## config.mk

```make
export PLATFORM = asap7
export DESIGN_NAME = piso_tx_flat
export DESIGN_NICKNAME = d
export VERILOG_FILES = /design/src/rtl/piso_tx_if.sv /design/src/rtl/piso_tx.sv /design/src/flat_wrapper.sv
export SDC_FILE = /design/constraint.sdc
export NUM_CORES = 1
export LEC_CHECK = 0
export BUFFER_PORTS_ARGS = -buffer_cell BUFx4_ASAP7_75t_R
export CORE_AREA = 1 1 5.9 6.1
export CORNER = BC
export CTS_BUF_LIST = BUFx4_ASAP7_75t_R BUFx8_ASAP7_75t_R
export DETAILED_ROUTE_END_ITERATION = 8
export DIE_AREA = 0 0 6.9 7.1
export GPL_TIMING_DRIVEN = 0
export PLACE_DENSITY = 0.72
export SYNTH_ARGS = -nofsm -noshare
export SYNTH_HDL_FRONTEND = slang
export SYNTH_SLANG_ARGS = --single-unit
```

## constraint.sdc

```tcl
# times in ps, capacitances in fF
create_clock -name clk -period 170 [get_ports clk]
set_input_delay 25.5 -clock clk [delete_from_list [all_inputs] [get_ports clk]]
set_output_delay 25.5 -clock clk [all_outputs]
set_load 3 [all_outputs]
```

## src/rtl/piso_tx_if.sv

```systemverilog
// Handshake and serial-line bundle for the PISO transmitter.
// The master side presents words; the slave side (the transmitter) serialises them.
interface piso_tx_if #(
  parameter int WIDTH = 8
);
  logic [WIDTH-1:0] data_in;
  logic             load;
  logic             ready;
  logic             data_out;
  logic             frame;
  logic             done;

  modport master (
    output data_in,
    output load,
    input  ready,
    input  data_out,
    input  frame,
    input  done
  );

  modport slave (
    input  data_in,
    input  load,
    output ready,
    output data_out,
    output frame,
    output done
  );
endinterface

```

## src/rtl/piso_tx.sv

```systemverilog
// Parallel-in, serial-out transmitter.
// A word accepted on the valid/ready handshake is sent LSB-first, one bit per
// clock, qualified by frame. A receiver that shifts right (new bit entering at
// the MSB) on every frame-qualified edge ends up holding the original word.
// A new word may be accepted in the last bit cycle, giving gapless streaming.
module piso_tx #(
  parameter int WIDTH = 8
) (
  input  logic        clk,
  input  logic        clr,
  piso_tx_if.slave    bus
);

  localparam int CW = $clog2(WIDTH);
  localparam logic [CW-1:0] LAST_CNT = CW'(WIDTH - 1);

  typedef enum logic {
    IDLE  = 1'b0,
    SHIFT = 1'b1
  } state_t;

  state_t         r_state;
  logic [WIDTH-1:0] r_shreg;
  logic [CW-1:0]  r_cnt;
  logic           r_frame;
  logic           r_done;

  logic           w_last;
  logic           w_ready;
  logic           w_accept;

  // The last bit of a word is on the line when the counter reaches WIDTH-1;
  // that cycle doubles as the slot for accepting the follow-on word.
  assign w_last   = (r_state == SHIFT) && (r_cnt == LAST_CNT);
  assign w_ready  = (r_state == IDLE) || w_last;
  assign w_accept = bus.load && w_ready;

  // Transmit FSM: load on accept, shift while framing, pulse done after the last bit.
  always_ff @(posedge clk or posedge clr) begin
    if (clr) begin
      r_state <= IDLE;
      r_shreg <= '0;
      r_cnt   <= '0;
      r_frame <= 1'b0;
      r_done  <= 1'b0;
    end else begin
      case (r_state)
        IDLE: begin
          r_done <= 1'b0;
          if (w_accept) begin
            r_shreg <= bus.data_in;
            r_cnt   <= '0;
            r_state <= SHIFT;
            r_frame <= 1'b1;
          end else begin
            r_frame <= 1'b0;
          end
        end
        SHIFT: begin
          if (w_last) begin
            // Final bit leaves the line at this edge.
            r_done <= 1'b1;
            if (w_accept) begin
              // Gapless reload: frame stays high into bit 0 of the next word.
              r_shreg <= bus.data_in;
              r_cnt   <= '0;
              r_frame <= 1'b1;
            end else begin
              // Counter returns to 0 so it never holds a value above WIDTH-1.
              r_shreg <= r_shreg >> 1;
              r_cnt   <= '0;
              r_state <= IDLE;
              r_frame <= 1'b0;
            end
          end else begin
            r_done  <= 1'b0;
            r_shreg <= r_shreg >> 1;
            r_cnt   <= r_cnt + 1'b1;
          end
        end
        default: begin
          r_state <= IDLE;
          r_frame <= 1'b0;
          r_done  <= 1'b0;
        end
      endcase
    end
  end

  // Serial line is gated by frame and driven from registers only.
  assign bus.data_out = r_frame ? r_shreg[0] : 1'b0;
  assign bus.frame    = r_frame;
  assign bus.done     = r_done;
  assign bus.ready    = w_ready;

endmodule

```

## src/flat_wrapper.sv

```systemverilog
// flat-port wrapper written by rule: the top's interface ports become plain ports
module piso_tx_flat 
#(
  parameter int WIDTH = 8
)
  (clk, clr, bus_data_in, bus_load, bus_ready, bus_data_out, bus_frame, bus_done);
  piso_tx_if #(.WIDTH(WIDTH)) bus_i ();
  input  logic clk;
  input  logic clr;
  input wire logic [$bits(bus_i.data_in)-1:0] bus_data_in;
  input wire logic [$bits(bus_i.load)-1:0] bus_load;
  output wire logic [$bits(bus_i.ready)-1:0] bus_ready;
  output wire logic [$bits(bus_i.data_out)-1:0] bus_data_out;
  output wire logic [$bits(bus_i.frame)-1:0] bus_frame;
  output wire logic [$bits(bus_i.done)-1:0] bus_done;
  assign bus_i.data_in = bus_data_in;
  assign bus_i.load = bus_load;
  assign bus_ready = bus_i.ready;
  assign bus_data_out = bus_i.data_out;
  assign bus_frame = bus_i.frame;
  assign bus_done = bus_i.done;
  piso_tx #(.WIDTH(WIDTH)) u_core (.clk(clk), .clr(clr), .bus(bus_i));
endmodule
```

Word level (Yosys, flattened, before mapping). Index checks and enable logic that the tools add are counted.

Bits in registers: 14. Bits in latches: 0. Memory bits (writable): 0. ROM bits: 0. Bits of input ports: 11. Output and inout bits: 4. Memories kept: 0.

Add/sub/neg operators: 1. Multiply operators: 0. Divide/modulo/power cells: 0. $lt $le $gt $ge: 0. Equal/unequal tests: 3. Shift operators: 0. Multiplexer cells: 15. Bitwise gates (word level): 1. Reductions and logical operators: 3.

Operators by type and width (count): $mux W8 (3); $pmux W8 S2 (1); $mux W3 (2); $pmux W1 S2 (3); $pmux W3 S2 (1); $mux W1 (5); $add A3 B1 Y3 const B (1); $eq A3 B3 Y1 const B (1); $logic_and A1 B1 Y1 (2); $ne A2 B1 Y1 const B (1); $ne A2 B2 Y1 const B (1); $logic_or A1 B1 Y1 (1); $not A1 Y1 (1).

Depth between registers and ports, before layout. Gate-level depths: netlist (run 1).

Word-level depth: 7. Gate-level depth with buffers: 5.

Worst setup path before layout (run 1). OpenSTA, ideal clock, no wires.

Path kind: register to register. Start point: reg u_core.r_cnt[0]. End point: reg u_core.r_shreg[2]. Library setup time: 14.8 ps. Arrival: 145.6 ps. Path slack: 9.6 ps. Cell stages (with the launch flop): 6. Buffers on the path: 1. Period minus slack after synthesis: 160.4 ps. Path through: DFFASRHQNx1 -> NOR3x2 -> BUFx6f -> NAND2x1 -> OA211x2 -> AO221x2.

Longest elaborated chain between the ends: 7. Elaborated cells between the ends (all ways): 8. Those cells by class: eq/ne (2); mux (3); reduce/logical (3).

RTL lines: start, declared (line piso_tx.sv:24) `logic [CW-1:0] r_cnt;`; start signal, assigned (line piso_tx.sv:78) `r_cnt <= r_cnt + 1'b1;`; $eq A3 B3 Y1 * (line piso_tx.sv:34) `assign w_last = (r_state == SHIFT) && (r_cnt == LAST_CNT);`; $logic_and A1 B1 Y1 * (line piso_tx.sv:34); $logic_or A1 B1 Y1 (line piso_tx.sv:35) `assign w_ready = (r_state == IDLE) || w_last;`; $logic_and A1 B1 Y1 (line piso_tx.sv:36) `assign w_accept = bus.load && w_ready;`; $mux W8 (line piso_tx.sv:63) `if (w_accept) begin`; $mux W8 (line piso_tx.sv:60) `if (w_last) begin`; $pmux W8 S2 (line piso_tx.sv:47) `case (r_state)`; end signal, assigned (line piso_tx.sv:51) `r_shreg <= bus.data_in;`; end signal, assigned (line piso_tx.sv:65) `r_shreg <= bus.data_in;`; end signal, assigned (line piso_tx.sv:70) `r_shreg <= r_shreg >> 1;`; end, declared (line piso_tx.sv:23) `logic [WIDTH-1:0] r_shreg;`.

Every way passes the cells marked *; elsewhere a longest branch is shown, timed or not. A chain may end at the register's enable or synchronous reset.

Worst setup path after layout (run 1).
Start point: reg u_core.r_cnt[1]. End point: out bus_ready.

Longest elaborated chain between the ends: 3.

RTL lines: $eq A3 B3 Y1 (line piso_tx.sv:34); $logic_and A1 B1 Y1 (line piso_tx.sv:34); $logic_or A1 B1 Y1 (line piso_tx.sv:35); end, declared (line flat_wrapper.sv:12) `output wire logic [$bits(bus_i.ready)-1:0] bus_ready;`.

No other way between the ends.

==> results of run 1 <==
-- layout make-up --
type,count,area share
Multi-Input combinational cell,42,0.337
Sequential cell,14,0.347
Tap cell,36,0.0686
Inverter,15,0.0429
Clock buffer,4,0.0315
Timing Repair Buffer,18,0.119
Buffer,3,0.0143
Tie cell,14,0.0400
-- worst paths after layout --
kind | cells after the start | from | endpoint
worst max-delay path | 3 | u_core.r_cnt[1]$_DFFE_PP0P_ | bus_ready
worst min-delay path | 2 | bus_data_in[7] | u_core.r_shreg[7]$_DFFE_PP0P_
worst max register to register | 5 | u_core.r_cnt[1]$_DFFE_PP0P_ | u_core.r_shreg[2]$_DFFE_PP0P_
worst min register to register | 1 | u_core.r_shreg[3]$_DFFE_PP0P_ | u_core.r_shreg[3]$_DFFE_PP0P_
max in group asynchronous | 2 | clr | u_core.r_shreg[3]$_DFFE_PP0P_
min in group asynchronous | 2 | clr | u_core.bus.done$_DFF_PP0_
-- state kept, by name, indices dropped and copies added, names as in the netlist --
signal,flops
u_core.bus.done,1
u_core.r_shreg,8
u_core.r_state,1
u_core.r_cnt,3
u_core.bus.frame,1
-- metal layers --
metal  share of wire  wire length (µm)  track usage
M7                 0                 0            0
M5             0.059                12       0.0351
M6                 0                 0            0
M3              0.50               101        0.112
M4             0.064                13       0.0159
M2              0.37                76        0.107
-- cell usage in the layout, fill, tap and decap left out --
cell / instances
AND2x2: 2
AND3x1: 1
AO21x1: 9
AO221x2: 1
AO32x1: 1
AOI221x1: 6
BUFx2: 3
BUFx3: 4
BUFx4: 16
BUFx6f: 1
BUFx8: 1
DFFASRHQNx1: 14
INVx1: 15
NAND2x1: 3
NAND2x2: 1
NOR2x1: 3
NOR3x2: 1
OA211x2: 7
OA21x2: 1
OAI21x1: 1
OR2x6: 1
OR3x1: 3
TIEHIx1: 14
XNOR2x2: 1
-- synth_stat cells (all sizes together) --
library cell,count,area (µm²)
TIEHI,1,0.0437
OR2,1,0.0875
AND3,1,0.0875
OA211,7,0.816
BUF,5,0.437
NAND2,4,0.350
AOI221,6,1.22
OR3,3,0.262
NOR3,1,0.292
DFFASRHQN,14,5.31
AO32,1,0.117
AO221,1,0.160
OA21,1,0.102
AO21,9,0.787
INV,15,0.656
OAI21,1,0.117
XNOR2,1,0.160
NOR2,3,0.262
AND2,2,0.175
-- logic make-up after synthesis --
logic type | share of synthesized area
AND/OR/NAND/NOR | 0.132
AO/OA/AOI/OAI | 0.290
XOR/XNOR | 0.0140
flip-flops | 0.464
buffers and inverters | 0.0955
other | 0.00382
-- power by group --
group,switching [mW],total [mW],internal (mW)
registers,0.0501,0.250,0.200
logic,0.157,0.368,0.211
clock network,0.0415,0.110,0.0684
total,0.249,0.727,0.479
-- what timing repair did --
| action | in CTS | in global routing |
|---|---|---|
| hold buffers | 0 | 0 |
| gates resized for setup | 4 | 0 |
| pin swaps | 2 | 2 |
| endpoints found under the setup margin | 2 | 2 |
| setup buffers | 3 | 1 |
==> flow_summary.toml, run 1 <==
[outcome]
status = "finished clean"

[die]
core_um2 = 23.6
initial_core_util = 0.485
num_rows = 18
io_pins = 15
fp.dieH_um = 7.10
die_w_um = 6.90
die_area_um2 = 49.0

[route]
wirelength_um = 203
via_per_inst = 5.70
ant_nets = 0
wl_per_cell_um = 1.39
drt_iter0_markers = 18
drc = 0
drtPass1Iterations = 2
vias = 832

[yosys]
ys_ff_latch = 14
avgSynthCellArea_um2 = 0.149
synth-seq-area-share = 0.464
synth.distinct_cells = 20
syn_inst = 77
ys_warn_count = 1
syn-cell-area_um2 = 11.4

[cts]
clk_latency_ps = 37
clock-sinks = 14
cts.clk_slew.worst_paths_ps = 13
h-tree-depth = 1
cts_root_buf = "BUFx4"
ctsLongestPathBuffers = 2
cts_inserted_buffers = 3
cts_tree = "built"

[sta]
maxSlewViolCount = 0
finalSetupViolCount = 0
whs_ps = 8.68
post-route-period-util = 0.998
fmax_ghz = 5.89
period_minus_slack_ps = 170
rsz0062_at_grt = "yes"
worst_pin_slew_ps = 87.3
hold_viol = 0
skew_ps = 1.07
setup_slack_ps = 0.275
slew_headroom = 0.727
fin_tns_setup_ps = 0

[setup_path]
critPathArrivalTime_ps = 144
setup.worst_path.end_class = "primary output"
cp.required_ps = 145
ff2ff_setup_slack_ps = 2
crit_path_max_incr_delay_ps = 53
cp_top_family = "flip-flops"
crit_chain = "NOR3x2 > OR2x6 > BUFx6f"
crit_buf_inv = 1
crit_path_top_delay_cell = "DFFASRHQNx1"
worstSetupStartpointType = "register"
cp_max_fo = 3
criticalPathCategory = "register to primary output"

[global_routing]
grt_pass1_vias = 829
grt_max_degree = 15
grtUsageTotal = 0.0550
grt-ovfl-total = 0
grt_pass1_wl_um = 336

[place]
dp_cells = 140
gp_congestion = 0.462
portBuffers = 14
hpwl_um = 146
preCtsSetupSlack_ps = 1.29
placed_area_um2 = 14.5

[pwr]
finalPower_mw = 0.727
power_density_nw_per_um2 = 47600
max-vdd-ir-drop_v = 0.0133
p_leak_nw = 6.65

[cells_and_area]
insertedDiodeCount = 0
fin_cells = 146
multi_input_area_um2 = 5.15
nFillCells = 138
seq_area_um2 = 5.31
fin_area_um2 = 15.3
utilization = 0.648
fin_nets = 122
syn_to_final_growth_pct = 33.6
drive_gt1_frac = 0.364

[min_path]
hold_class = "input port to register"

[job]
maxCapViolations = 0
(Power assumes the default switching activity.)
==> run 2, diff against run 1 <==
CORE_AREA = 1 1 7.9 8.1   (was 1 1 5.9 6.1)
DIE_AREA = 0 0 8.9 9.1   (was 0 0 6.9 7.1)
PLACE_DENSITY = default   (was 0.72)
clock period = 150 ps   (was 170 ps; I/O delays follow)
==> run 2 against run 1 <==
The flow now finishes with violations (negative setup slack). Sequential share of layout area is 1.3 points lower. Sequential cell count did not move. Register-to-register slack got worse by 14 ps. Utilization is 32 points lower. Count of clock-buffer cells in the layout did not move. Total power grew 15%. Design area up 3.8%. Non-clock buffer count increased by 1. Critical path type unchanged. Largest cell class unchanged. Highest routed layer unchanged.
==> flow_summary.toml, run 2 (synthesis results as in run 1) <==
[outcome]
status = "finished with violations"
violations = "negative setup slack"

[route]
ant_nets = 0
via_per_inst = 4.92
vias = 802
drc = 0
wl_per_cell_um = 1.31
drt_iter0_markers = 10
wirelength_um = 213
drtPass1Iterations = 3

[global_routing]
grtUsageTotal = 0.0360
grt_pass1_wl_um = 354
grt_pass1_vias = 764
grt-ovfl-total = 0
grt_max_degree = 15

[setup_path]
crit_buf_inv = 1
timing.rr.end = "u_core.r_shreg[2]$_DFFE_PP0P_"
criticalPathCategory = "register to primary output"
worstSetupStartpointType = "register"
rr_worst_depth = 5
cp_max_fo = 2
crit_path_top_delay_cell = "DFFASRHQNx1"
critPathArrivalTime_ps = 140
ff2ff_setup_slack_ps = -11
crit_path_max_incr_delay_ps = 50
cp_top_family = "flip-flops"
crit_chain = "NOR3x2 > OR2x6 > BUFx6f"
reg2reg_from = "u_core.r_cnt[1]$_DFFE_PP0P_"
cp.required_ps = 128
setup.worst_path.end_class = "primary output"

[cts]
cts_inserted_buffers = 3
clk_latency_ps = 37
clock-sinks = 14
ctsLongestPathBuffers = 2
cts_tree = "built"
cts.clk_slew.worst_paths_ps = 14
cts_root_buf = "BUFx4"
h-tree-depth = 1
hold_buffers = 0

[sta]
post-route-period-util = 1.09
worst_pin_slew_ps = 86.8
finalSetupViolCount = 8
maxSlewViolCount = 0
period_minus_slack_ps = 163
skew_ps = 1.29
whs_ps = 5.05
rsz0062_at_grt = "yes"
hold_viol = 0
fmax_ghz = 6.14
setup_slack_ps = -13.0
slew_headroom = 0.729

[pwr]
finalPower_mw = 0.834
max-vdd-ir-drop_v = 0.00969
p_leak_nw = 6.74
power_density_nw_per_um2 = 52500

[cells_and_area]
reg_top3 = "u_core.r_shreg x8, u_core.r_cnt x3"
largest_register = "u_core.r_shreg"
multi_input_area_um2 = 5.15
fin_nets = 123
fin_area_um2 = 15.9
layout_common_cells = "16 x BUFx4, 15 x INVx1, 14 x DFFASRHQNx1, 14 x TIEHIx1, 9 x AO21x1"
insertedDiodeCount = 0
nFillCells = 244
utilization = 0.330
largest_reg_flops = 8
syn_to_final_growth_pct = 38.7
seq_area_um2 = 5.31
drive_gt1_frac = 0.369
final_common_cell = "BUFx4"

[die]
core_um2 = 48.1
io_pins = 15
initial_core_util = 0.238
die_w_um = 8.90
die_area_um2 = 81.0
fp.dieH_um = 9.10
num_rows = 26

[place]
preCtsSetupSlack_ps = -13.6
gp_congestion = 0.473
portBuffers = 14
hpwl_um = 157
placed_area_um2 = 15.0

[min_path]
hold_class = "input port to register"
holdCritStartpoint = "bus_data_in[7]"
min_path_cells = 2
hold_end = "u_core.r_shreg[7]$_DFFE_PP0P_"

[job]
maxCapViolations = 0
run 2: cell types whose count changed in the layout (fill, tap and decap cells not counted), sizes merged:
cell  before  now
BUF       25   26
run 2: stage by stage:
step | cells | TNS (ps)
2_1_floorplan | 90 | -35.8
3_3_place_gp | 156 | -68.2
3_5_place_dp | 156 | -80.9
4_1_cts | 162 | -95.4
5_1_grt | 163 | -107
6_report | 163 | -71.2
run 2: layer usage:
layer / GRT usage / wire length, µm / vias to the layer above / part of all wire
M5: 0.0194 / 14 / 0 / 0.066
M4: 0.0144 / 17 / 12 / 0.080
M3: 0.0592 / 92 / 40 / 0.43
M6: 0 / 0 / 0 / 0
M1: - / - / 316 / -
M2: 0.0852 / 88 / 434 / 0.41
M7: 0 / 0 / - / 0
run 2: worst max path at each step:
stage	start	end	slack [ps]	cells past startpoint
floorplan	u_core.r_cnt[1]$_DFFE_PP0P_	u_core.r_shreg[2]$_DFFE_PP0P_	-8	5
global placement	u_core.r_cnt[1]$_DFFE_PP0P_	u_core.r_shreg[2]$_DFFE_PP0P_	-12	5
detailed placement	u_core.r_cnt[1]$_DFFE_PP0P_	u_core.r_shreg[2]$_DFFE_PP0P_	-14	5
CTS	u_core.r_cnt[2]$_DFFE_PP0P_	u_core.r_shreg[2]$_DFFE_PP0P_	-14	5
global route	u_core.r_cnt[1]$_DFFE_PP0P_	bus_ready	-17	3
finish	u_core.r_cnt[1]$_DFFE_PP0P_	bus_ready	-13	3
run 2: layout make-up:
| type | instances | share of cell area |
|---|---|---|
| buffer | 3 | 0.0138 |
| clock buffer | 4 | 0.0303 |
| inverter | 15 | 0.0413 |
| multi-input combinational | 42 | 0.324 |
| sequential | 14 | 0.334 |
| tap | 52 | 0.0955 |
| tie | 14 | 0.0386 |
| timing repair buffer | 19 | 0.122 |
run 2: what timing repair did:
item,4_1_cts,5_1_grt
pin swaps,2,0
gates resized for setup,3,1
setup endpoints to repair,8,8
setup buffers,4,1
gates cloned,0,0
run 2: where the power goes:
group	switching, mW	total, mW	internal, mW	leakage (nW)
clock	0.0483	0.126	0.0776	0.381
combinational	0.183	0.429	0.247	4.77
sequential	0.0525	0.279	0.226	1.60
==> run 3, diff against run 2 <==
clock period = 160 ps   (was 150 ps; I/O delays follow)
==> run 3 against run 2 <==
The run still ends with negative setup slack unresolved. Cell count increased by 0.61%. Combinational power is 4.7% lower. Register-to-register slack better by 6 ps. Count of clock-buffer cells in the layout unchanged. Critical path type is now register to register. Critical endpoint is now u_core.r_shreg[2]$_DFFE_PP0P_. Highest routed layer unchanged.
==> flow_summary.toml, run 3 (synthesis results as in run 1) <==
[place]
portBuffers = 14
hpwl_um = 156
gp_congestion = 0.505

[cts]
hold_buffers = 0
cts_tree = "built"
ctsLongestPathBuffers = 2
cts_root_buf = "BUFx4"
cts_inserted_buffers = 3
clock-sinks = 14
h-tree-depth = 1
cts.clk_slew.worst_paths_ps = 14
clk_latency_ps = 37

[pwr]
power_frac_comb = 0.519
swShare = 0.339
seqPwrFrac = 0.332
switching_power_mw = 0.267
pwr-share-clk = 0.148
max-vdd-ir-drop_v = 0.00748
p_leak_nw = 6.78
power_density_nw_per_um2 = 49400
internal_power_mw = 0.521
finalPower_mw = 0.788

[cells_and_area]
drive_gt1_frac = 0.375
insertedDiodeCount = 0
fin_nets = 124
syn_to_final_growth_pct = 39.2
utilization = 0.331
nFillCells = 243
seq_area_um2 = 5.31
final_common_cell = "BUFx4"
multi_input_area_um2 = 5.15
reg_top3 = "u_core.r_shreg x8, u_core.r_cnt x3"
layout_common_cells = "16 x BUFx4, 15 x INVx1, 14 x DFFASRHQNx1, 14 x TIEHIx1, 9 x AO21x1"
largest_reg_flops = 8
largest_register = "u_core.r_shreg"

[sta]
hold_viol = 0
post-route-period-util = 1.03
fmax_ghz = 6.07
finalSetupViolCount = 7
slew_headroom = 0.730
rsz0062_at_grt = "yes"
maxSlewViolCount = 0
worst_pin_slew_ps = 86.4
whs_ps = 7.23
skew_ps = 1.21
setup_slack_ps = -4.68
period_minus_slack_ps = 165

[global_routing]
grtUsageTotal = 0.0364
grt-ovfl-total = 0
grt_max_degree = 15
grt_pass1_wl_um = 361
grt_pass1_vias = 765

[route]
wirelength_um = 215
drtPass1Iterations = 2
ant_nets = 0
drt_iter0_markers = 23
vias = 807
drc = 0
via_per_inst = 4.92
wl_per_cell_um = 1.31

[setup_path]
crit_chain = "NOR3x2 > BUFx3 > AO21x1 > OA211x2 > AO221x2"
worstSetupStartpointType = "register"
crit_path_top_delay_cell = "DFFASRHQNx1"
crit_path_max_incr_delay_ps = 51
setup.worst_path.end_class = "register"
critPathArrivalTime_ps = 198
cp.required_ps = 193
cp_max_fo = 10
criticalPathCategory = "register to register"

[min_path]
hold_class = "input port to register"

[die]
fp.dieH_um = 9.10
die_area_um2 = 81.0
die_w_um = 8.90
io_pins = 15
num_rows = 26
initial_core_util = 0.238
core_um2 = 48.1

[job]
maxCapViolations = 0

[outcome]
status = "finished with violations"
violations = "negative setup slack"
-- run 3: metrics by stage --
step,setup WS [ps],instances,instance area [µm²],TNS [ps]
2_1_floorplan,0.0950,90,12.1,0
3_3_place_gp,-3.81,156,15.0,-4.97
3_5_place_dp,-5.90,156,15.0,-19.5
4_1_cts,-4.36,163,15.8,-7.67
5_1_grt,-7.40,164,15.9,-39.1
6_report,-4.68,164,15.9,-13.7
-- run 3: final cells by class --
cell class	instances	area share
Buffer	3	0.0137
Clock buffer	4	0.0302
Inverter	15	0.0412
Multi-Input combinational cell	42	0.323
Sequential cell	14	0.333
Tap cell	52	0.0952
Tie cell	14	0.0384
Timing Repair Buffer	20	0.125
-- run 3: final timing paths --
| kind | slack, ps | endpoint | depth (start not counted) | from |
|---|---|---|---|---|
| worst max-delay path | -5 | u_core.r_shreg[2]$_DFFE_PP0P_ | 5 | u_core.r_cnt[2]$_DFFE_PP0P_ |
| worst min-delay path | 7 | u_core.r_shreg[7]$_DFFE_PP0P_ | 2 | bus_data_in[7] |
| worst max register to register | -5 | u_core.r_shreg[2]$_DFFE_PP0P_ | 5 | u_core.r_cnt[2]$_DFFE_PP0P_ |
| max in group asynchronous | 135 | u_core.r_cnt[0]$_DFFE_PP0P_ | 2 | clr |
| worst min register to register | 43 | u_core.r_shreg[3]$_DFFE_PP0P_ | 1 | u_core.r_shreg[3]$_DFFE_PP0P_ |
| min in group asynchronous | 11 | u_core.bus.frame$_DFFE_PP0P_ | 2 | clr |
-- run 3: timing repair --
action	in CTS	in global routing
endpoints found under the setup margin	8	8
gates resized for setup	3	0
setup buffers	5	1
pin swaps	2	2
-- run 3: metal layers --
metal / up-vias / share of wire / global-route usage / wire, µm
M2: 441 / 0.41 / 0.0820 / 89
M5: 0 / 0.084 / 0.0260 / 18
M6: 0 / 0 / 0 / 0
M3: 37 / 0.45 / 0.0653 / 96
M1: 318 / - / - / -
M4: 11 / 0.047 / 0.00617 / 10
M7: - / 0 / 0 / 0
-- run 3: worst max-delay path, delay by kind of cell, from the launching register on --
family | cells | cell delay [ps]
compound gates | 3 | 67
simple gates | 1 | 18
flops | 1 | 51
buf+inv | 1 | 24
-- run 3: power by group through the flow --
stage                     Clock (mW)  Sequential (mW)  Combinational (mW)
after floorplan                    0            0.268               0.295
after global placement             0            0.273               0.352
after detailed placement           0            0.274               0.357
after CTS                      0.119            0.262               0.402
after global routing           0.123            0.265               0.428
final                          0.117            0.262               0.409
